[src/rtl/reg_ctx_engine.sv]
// Register-file context engine: block-saves all NREGS registers to data memory
// or restores them from memory, one register slot per clock, gated by a mask.
module reg_ctx_engine #(
  parameter int NREGS = 16,
  parameter int RAW   = 4,
  parameter int DW    = 8,
  parameter int MAW   = 8
) (
  input  logic             clk,
  input  logic             rst_n,
  input  logic             start,
  input  logic             mode,
  input  logic [MAW-1:0]   base_addr,
  input  logic [NREGS-1:0] reg_mask,
  output logic             busy,
  output logic             done,
  output logic             RegWrite,
  output logic [RAW-1:0]   write_register,
  output logic [DW-1:0]    data_in,
  output logic [RAW-1:0]   raddrA,
  input  logic [DW-1:0]    data_outA,
  output logic [MAW-1:0]   mem_addr,
  output logic             mem_wr_en,
  output logic [DW-1:0]    mem_wdata,
  input  logic [DW-1:0]    mem_rdata
);

  typedef enum logic [1:0] {IDLE, SAVE, RESTORE, DONE} state_t;

  state_t           state_q, state_d;
  logic [RAW-1:0]   idx_q, idx_d;
  logic             mode_q, mode_d;
  logic [MAW-1:0]   base_q, base_d;
  logic [NREGS-1:0] mask_q, mask_d;
  logic             busy_q, busy_d;
  logic             done_q, done_d;

  always_comb begin
    state_d = state_q;
    idx_d   = idx_q;
    mode_d  = mode_q;
    base_d  = base_q;
    mask_d  = mask_q;
    unique case (state_q)
      IDLE: begin
        if (start) begin
          mode_d  = mode;
          base_d  = base_addr;
          mask_d  = reg_mask;
          idx_d   = '0;
          state_d = mode ? RESTORE : SAVE;
        end
      end
      SAVE, RESTORE: begin
        idx_d = idx_q + RAW'(1);
        if (idx_q == RAW'(NREGS - 1)) state_d = DONE;
      end
      DONE: state_d = IDLE;
      default: state_d = IDLE;
    endcase
    // busy/done are registered off the next state so they align with it
    busy_d = (state_d == SAVE) || (state_d == RESTORE);
    done_d = (state_d == DONE);
  end

  always_ff @(posedge clk) begin
    if (!rst_n) begin
      state_q <= IDLE;
      idx_q   <= '0;
      mode_q  <= 1'b0;
      base_q  <= '0;
      mask_q  <= '0;
      busy_q  <= 1'b0;
      done_q  <= 1'b0;
    end else begin
      state_q <= state_d;
      idx_q   <= idx_d;
      mode_q  <= mode_d;
      base_q  <= base_d;
      mask_q  <= mask_d;
      busy_q  <= busy_d;
      done_q  <= done_d;
    end
  end

  assign busy = busy_q;
  assign done = done_q;

  // Datapath outputs are forced to zero outside the active transfer states.
  always_comb begin
    RegWrite       = 1'b0;
    write_register = '0;
    data_in        = '0;
    raddrA         = '0;
    mem_addr       = '0;
    mem_wr_en      = 1'b0;
    mem_wdata      = '0;
    if (state_q == SAVE) begin
      raddrA    = idx_q;
      mem_addr  = base_q + MAW'(idx_q);
      mem_wdata = data_outA;
      mem_wr_en = mask_q[idx_q];
    end else if (state_q == RESTORE) begin
      mem_addr       = base_q + MAW'(idx_q);
      write_register = idx_q;
      data_in        = mem_rdata;
      RegWrite       = mask_q[idx_q];
    end
  end

endmodule

[config.mk]
export PLATFORM = asap7
export DESIGN_NAME = reg_ctx_engine
export DESIGN_NICKNAME = d
export VERILOG_FILES = /design/src/rtl/reg_ctx_engine.sv
export SDC_FILE = /design/constraint.sdc
export NUM_CORES = 1
export LEC_CHECK = 0
export BUFFER_PORTS_ARGS = -buffer_cell BUFx4_ASAP7_75t_R
export CAP_MARGIN = 20
export CELL_PAD_IN_SITES_DETAIL_PLACEMENT = 2
export CELL_PAD_IN_SITES_GLOBAL_PLACEMENT = 2
export CORE_UTILIZATION = 34
export CORNER = BC
export CTS_BUF_LIST = BUFx4_ASAP7_75t_R BUFx8_ASAP7_75t_R
export DETAILED_ROUTE_END_ITERATION = 10
export PLACE_DENSITY = 0.89
export RECOVER_POWER = 25
export SLEW_MARGIN = 20
export SYNTH_ARGS = -nofsm -noshare
export SYNTH_HDL_FRONTEND = slang
export SYNTH_SLANG_ARGS = --single-unit
[constraint.sdc]
# times in ps, capacitances in fF
create_clock -name clk -period 710 [get_ports clk]
set_clock_uncertainty 15 [all_clocks]
set_input_delay 71 -clock clk [delete_from_list [all_inputs] [get_ports clk]]
set_output_delay 71 -clock clk [all_outputs]
set_load 0.5 [all_outputs]
==> After elaboration in Yosys (flattened, before gate mapping) <==
Index checks and enable logic that the tools add are counted.
{ "op_classes": {"shifts": 0, "n_mul": 0, "muxes": 19, "magnitude_cmp": 1, "n_eq_ne": 8, "reduce_logical": 6, "bitwise": 0, "addsub": 2, "div_mod_pow": 0} }
{ "op_table": {"columns": ["operator", "n"], "rows": [
  ["$mux 8", 5],
  ["$mux 4", 4],
  ["$add 8x4->8", 1],
  ["$eq 2x2->1 const B", 4],
  ["$pmux 4 s2", 1],
  ["$mux 2", 3],
  ["$pmux 2 s3", 1],
  ["$lt 4x5->1 const B", 1],
  ["$add 4x1->4 const B", 1],
  ["$bmux 1 s4", 1],
  ["$eq 2x1->1 const B", 2],
  ["$eq 4x4->1 const B", 1],
  ["$mux 1", 4],
  ["$reduce_and 2->1", 2],
  ["$logic_not 2->1", 1],
  ["$ne 2x2->1 const B", 1],
  ["$reduce_bool 2->1", 1],
  ["$reduce_or 2->1", 1],
  ["$logic_or 1x1->1", 1]
]} }
{ "word_totals": {"latch_bits": 0, "out_inout_bits": 36, "n_memories": 0, "rom_bits": 0, "reg_bits": 32, "ramBits": 0, "elab_cells": 42} }

==> Logic depth before layout (Yosys ltp) <==
{ "depth": {"ltp_word": 5, "depth_mapped": 9} }

==> Worst setup path after synthesis <==
OpenSTA, ideal clock, no wires.
{ "synth_timing": {"path_type": "flip-flop to output port", "start": "register idx_q[0]", "end": "output mem_addr[5]", "slack_ps": 416.6, "stages_incl_launch_ff": 10, "path_buffers": 2, "arrival_time_ps": 207.4, "path_cell_list": "DFFHQNx1 -> BUFx6f -> BUFx2 -> OR2x2 -> FAx1 -> INVx1 -> MAJx2 -> MAJx2 -> OR3x1 -> AND3x1"} }
{ "synth_via": {"elab_chain_len": 3} }
{ "synth_lines": {"columns": ["element", "line_no", "text"], "rows": [
  ["start, declared", "31", "logic [RAW-1:0] idx_q, idx_d;"],
  ["start signal, assigned", "77", "idx_q <= idx_d;"],
  ["$add 8x4->8 *", "100, 104", null],
  ["$mux 8", "103", "end else if (state_q == RESTORE) begin"],
  ["$mux 8 *", "98", "if (state_q == SAVE) begin"],
  ["end, declared", "22", "output logic [MAW-1:0] mem_addr,"]
]} }
Every way passes the cells marked *; elsewhere a longest branch is shown, timed or not.

==> Worst setup path after layout <==
{ "layout_timing": {"start": "register state_q[1]", "end": "output mem_addr[7]"} }
{ "layout_via": {"elab_chain_len": 3, "elab_cells_between_ends": 4, "classes_between": "2 x eq/ne; 2 x mux"} }
{ "layout_lines": {"columns": ["element", "line_no", "text"], "rows": [
  ["start, declared", "30", "state_t state_q, state_d;"],
  ["start signal, assigned", "76", "state_q <= state_d;"],
  ["$eq 2x2->1", "103", null],
  ["$mux 8", "103", null],
  ["$mux 8 *", "98", null]
]} }
Marks and branches as above.

==> flow_summary.json <==
{
  "leakagePower_uw": 0.0254,
  "wirelength_um": 763,
  "pre_repair_dr_iteration_count": 3,
  "detailedPlacementHpwl_um": 592,
  "route.detailed.vias_per_inst": 6.61,
  "wire_per_inst_um": 2.06,
  "worstSkewPairLatency_ps": 40,
  "syn_to_final_growth_pct": 31.7,
  "mapped_nets": 282,
  "achievable-frequency_ghz": 2.52,
  "antennaDiodeCount": 0,
  "final_common_cell": "BUFx4_ASAP7_75t_R",
  "setup_viol": 0,
  "setup_repair_after_global_routing_missed_its_margin": "no",
  "run_status": "finished clean",
  "placement.io_buffers": 79,
  "worst-endpoint-arrival_ps": 310,
  "worst_ir_drop_vdd_mv": 0.901,
  "die_y_um": 11.3,
  "worst_slew_margin_rel": 0.564,
  "fp.dieW_um": 11.3,
  "num_io_pins": 80,
  "layout_worst_path_cycle_share": 0.558,
  "placeableCoreArea_sq_um": 81.8,
  "final-hold-violation-count": 0,
  "worstSetupEndpointType": "output pin",
  "post_synthesis_share_of_cell_area_spent_on_xor_and_xnor_gates": 0.0446,
  "post_synth_inst_count": 237,
  "grt_pass1_vias": 2433,
  "ctsLongestPathBuffers": 2,
  "worst-setup-path-type": "reg2out",
  "tritoncts_num_sinks": 32,
  "cts_inserted_buffers": 5,
  "start_util": 0.356,
  "grt_first_pass_wirelength_um": 1200,
  "final.setup.tns_ps": 0,
  "globalRouteOverflowTotal": 0,
  "postLayoutCellArea_sq_um": 38.3,
  "tritoncts": "built",
  "ctsHtreeMaxLevel": 2,
  "yosys_register_bits": 32,
  "worstPathRequired_ps": 624,
  "mostFrequentLayoutCells": "84 x BUFx4_ASAP7_75t_R, 37 x OA211x2_ASAP7_75t_R, 32 x DFFHQNx1_ASAP7_75t_R",
  "fin_util": 0.469,
  "finalHoldWorstSlack_ps": 39.8,
  "synth_compound_area_frac": 0.254,
  "crit_fanout": 21,
  "ff_latch_area_sq_um": 9.33,
  "critPathMostFrequentCell": "NAND2x1_ASAP7_75t_R",
  "clock_tree.root_cell": "BUFx4_ASAP7_75t_R",
  "timing.critical_path.cells": "INVx1, NAND2x1, NAND2x1, AND3x2, BUFx4",
  "share_of_cells_above_drive_strength_1": 0.523,
  "drt_first_iter_violations": 31,
  "post_route_drc": 0,
  "post-cts-setup-buffers": 0,
  "global_route.usage.total": 0.0751,
  "synth.cell_area_sq_um": 29.1,
  "combinational_family_with_the_most_area_after_synthesis": "simple AND/OR/NAND/NOR gates",
  "fillers": 546,
  "die_area_sq_um": 127,
  "synth.distinct_cells": 29,
  "area_used_by_multi_input_combinational_logic_sq_um": 17.2,
  "synth_area_per_cell_sq_um": 0.123,
  "worst_path_max_delay_cell": "INVx1_ASAP7_75t_R",
  "worst_path_largest_cell_delay_ps": 80,
  "standard_cell_area_after_detailed_placement_sq_um": 37.7,
  "maxCapViolCount": 0,
  "grt_start_max_net_pins": 33,
  "timing.hold.worst.class": "in2reg",
  "synth_sequential_area_ratio": 0.320,
  "route.antenna.remaining_nets": 0,
  "hold_buffers": 0,
  "post_cts_resized": 0,
  "critPathLaunchType": "register",
  "nNetsFinal": 349,
  "row_count": 33,
  "power-per-cell-area_nw_per_um2": 4940,
  "max_slew.worst_pin.slew_ps": 140,
  "synth_fa_ha_area_frac": 0.0205,
  "clk_pin_slew_ps": 15,
  "gp_routability_congestion": 0.537,
  "dr_total_vias": 2444,
  "final-max-slew-violation-count": 0,
  "layout_min_cycle_time_ps": 396,
  "synth_warnings": 1,
  "synthSimpleGateAreaFrac": 0.272
}
==> layout make-up <==
class | count | share of cell area
clock buffer | 7 | 0.0224
timing repair buffer | 81 | 0.214
inverter | 18 | 0.0205
tap | 66 | 0.0502
sequential | 32 | 0.243
multi-input combinational | 166 | 0.449
==> worst paths after layout <==
check,startpoint,endpoint,slack [ps],depth (start not counted)
worst max register to register,state_q[1]$_SDFF_PN0_,idx_q[2]$_SDFFE_PN0P_,423,5
worst min-delay path,base_addr[7],base_q[7]$_SDFFE_PN0P_,40,2
worst max-delay path,state_q[1]$_SDFF_PN0_,mem_addr[7],314,5
worst min register to register,mask_q[2]$_SDFFE_PN0P_,mask_q[2]$_SDFFE_PN0P_,42,2
==> state kept, by name (all words and copies together), names as in the netlist <==
name and count:
state_q 2, busy 1, done 1, idx_q 4
mask_q 16, base_q 8
==> metal layers <==
| metal | wire length [um] | vias to the layer above | part of all wire | GRT usage |
|---|---|---|---|---|
| M1 | - | 956 | - | - |
| M2 | 304 | 1323 | 0.40 | 0.159 |
| M3 | 359 | 134 | 0.47 | 0.152 |
| M4 | 72 | 31 | 0.094 | 0.0294 |
| M5 | 27 | 0 | 0.035 | 0.0235 |
| M6 | 0 | 0 | 0 | 0 |
| M7 | 0 | - | 0 | 0 |
==> synthesized netlist by cell type <==
cell type	instances	area [sq um]
AND2x2_ASAP7_75t_R	13	1.14
XOR2x1_ASAP7_75t_R	1	0.175
AND3x2_ASAP7_75t_R	1	0.102
BUFx3_ASAP7_75t_R	1	0.0875
AND4x1_ASAP7_75t_R	2	0.204
OAI21x1_ASAP7_75t_R	6	0.700
OR2x2_ASAP7_75t_R	3	0.262
BUFx2_ASAP7_75t_R	17	1.24
OAI22x1_ASAP7_75t_R	2	0.292
OR2x6_ASAP7_75t_R	1	0.175
OA222x2_ASAP7_75t_R	1	0.175
FAx1_ASAP7_75t_R	1	0.204
AO21x1_ASAP7_75t_R	11	0.962
OA211x2_ASAP7_75t_R	37	4.32
BUFx6f_ASAP7_75t_R	3	0.437
INVx1_ASAP7_75t_R	18	0.787
DFFHQNx1_ASAP7_75t_R	32	9.33
OR3x2_ASAP7_75t_R	1	0.102
NAND2x1_ASAP7_75t_R	30	2.62
MAJx2_ASAP7_75t_R	3	0.394
AOI21x1_ASAP7_75t_R	1	0.117
NOR2x1_ASAP7_75t_R	2	0.175
AOI211x1_ASAP7_75t_R	1	0.175
XNOR2x2_ASAP7_75t_R	5	0.802
AO22x1_ASAP7_75t_R	2	0.262
AND3x1_ASAP7_75t_R	28	2.45
XOR2x2_ASAP7_75t_R	2	0.321
OA21x2_ASAP7_75t_R	4	0.408
OR3x1_ASAP7_75t_R	8	0.700
==> power breakdown <==
group	internal, uW	leakage [uW]	switching [uW]
registers	75.6	0.00517	8.32
logic	33.0	0.0196	19.8
clock network	29.4	0.000685	23.2
total	138	0.0254	51.3
==> kinds of logic (layout without fill, tap and decap cells) <==
kind of cell | count (synthesis) | count (layout)
simple gates | 89 | 89
xor+xnor | 8 | 8
fa+ha+maj | 4 | 4
compound gates | 65 | 65
buf+inv | 39 | 106
flops | 32 | 32
==> stage by stage <==
step / cells / power, uW / setup WS (ps)
4_1_cts: 370 / 191 / 312
2_1_floorplan: 237 / 123 / 417
5_1_grt: 370 / 195 / 302
3_5_place_dp: 363 / 140 / 357
3_3_place_gp: 361 / 139 / 365
6_report: 370 / 189 / 314
==> critical path, delay by kind of cell (launching register included) <==
kind          cells  cell delay [ps]
buf+inv           2               98
flops             1               78
simple gates      3               90
No activity file was read; power rests on OpenSTA's default activity.
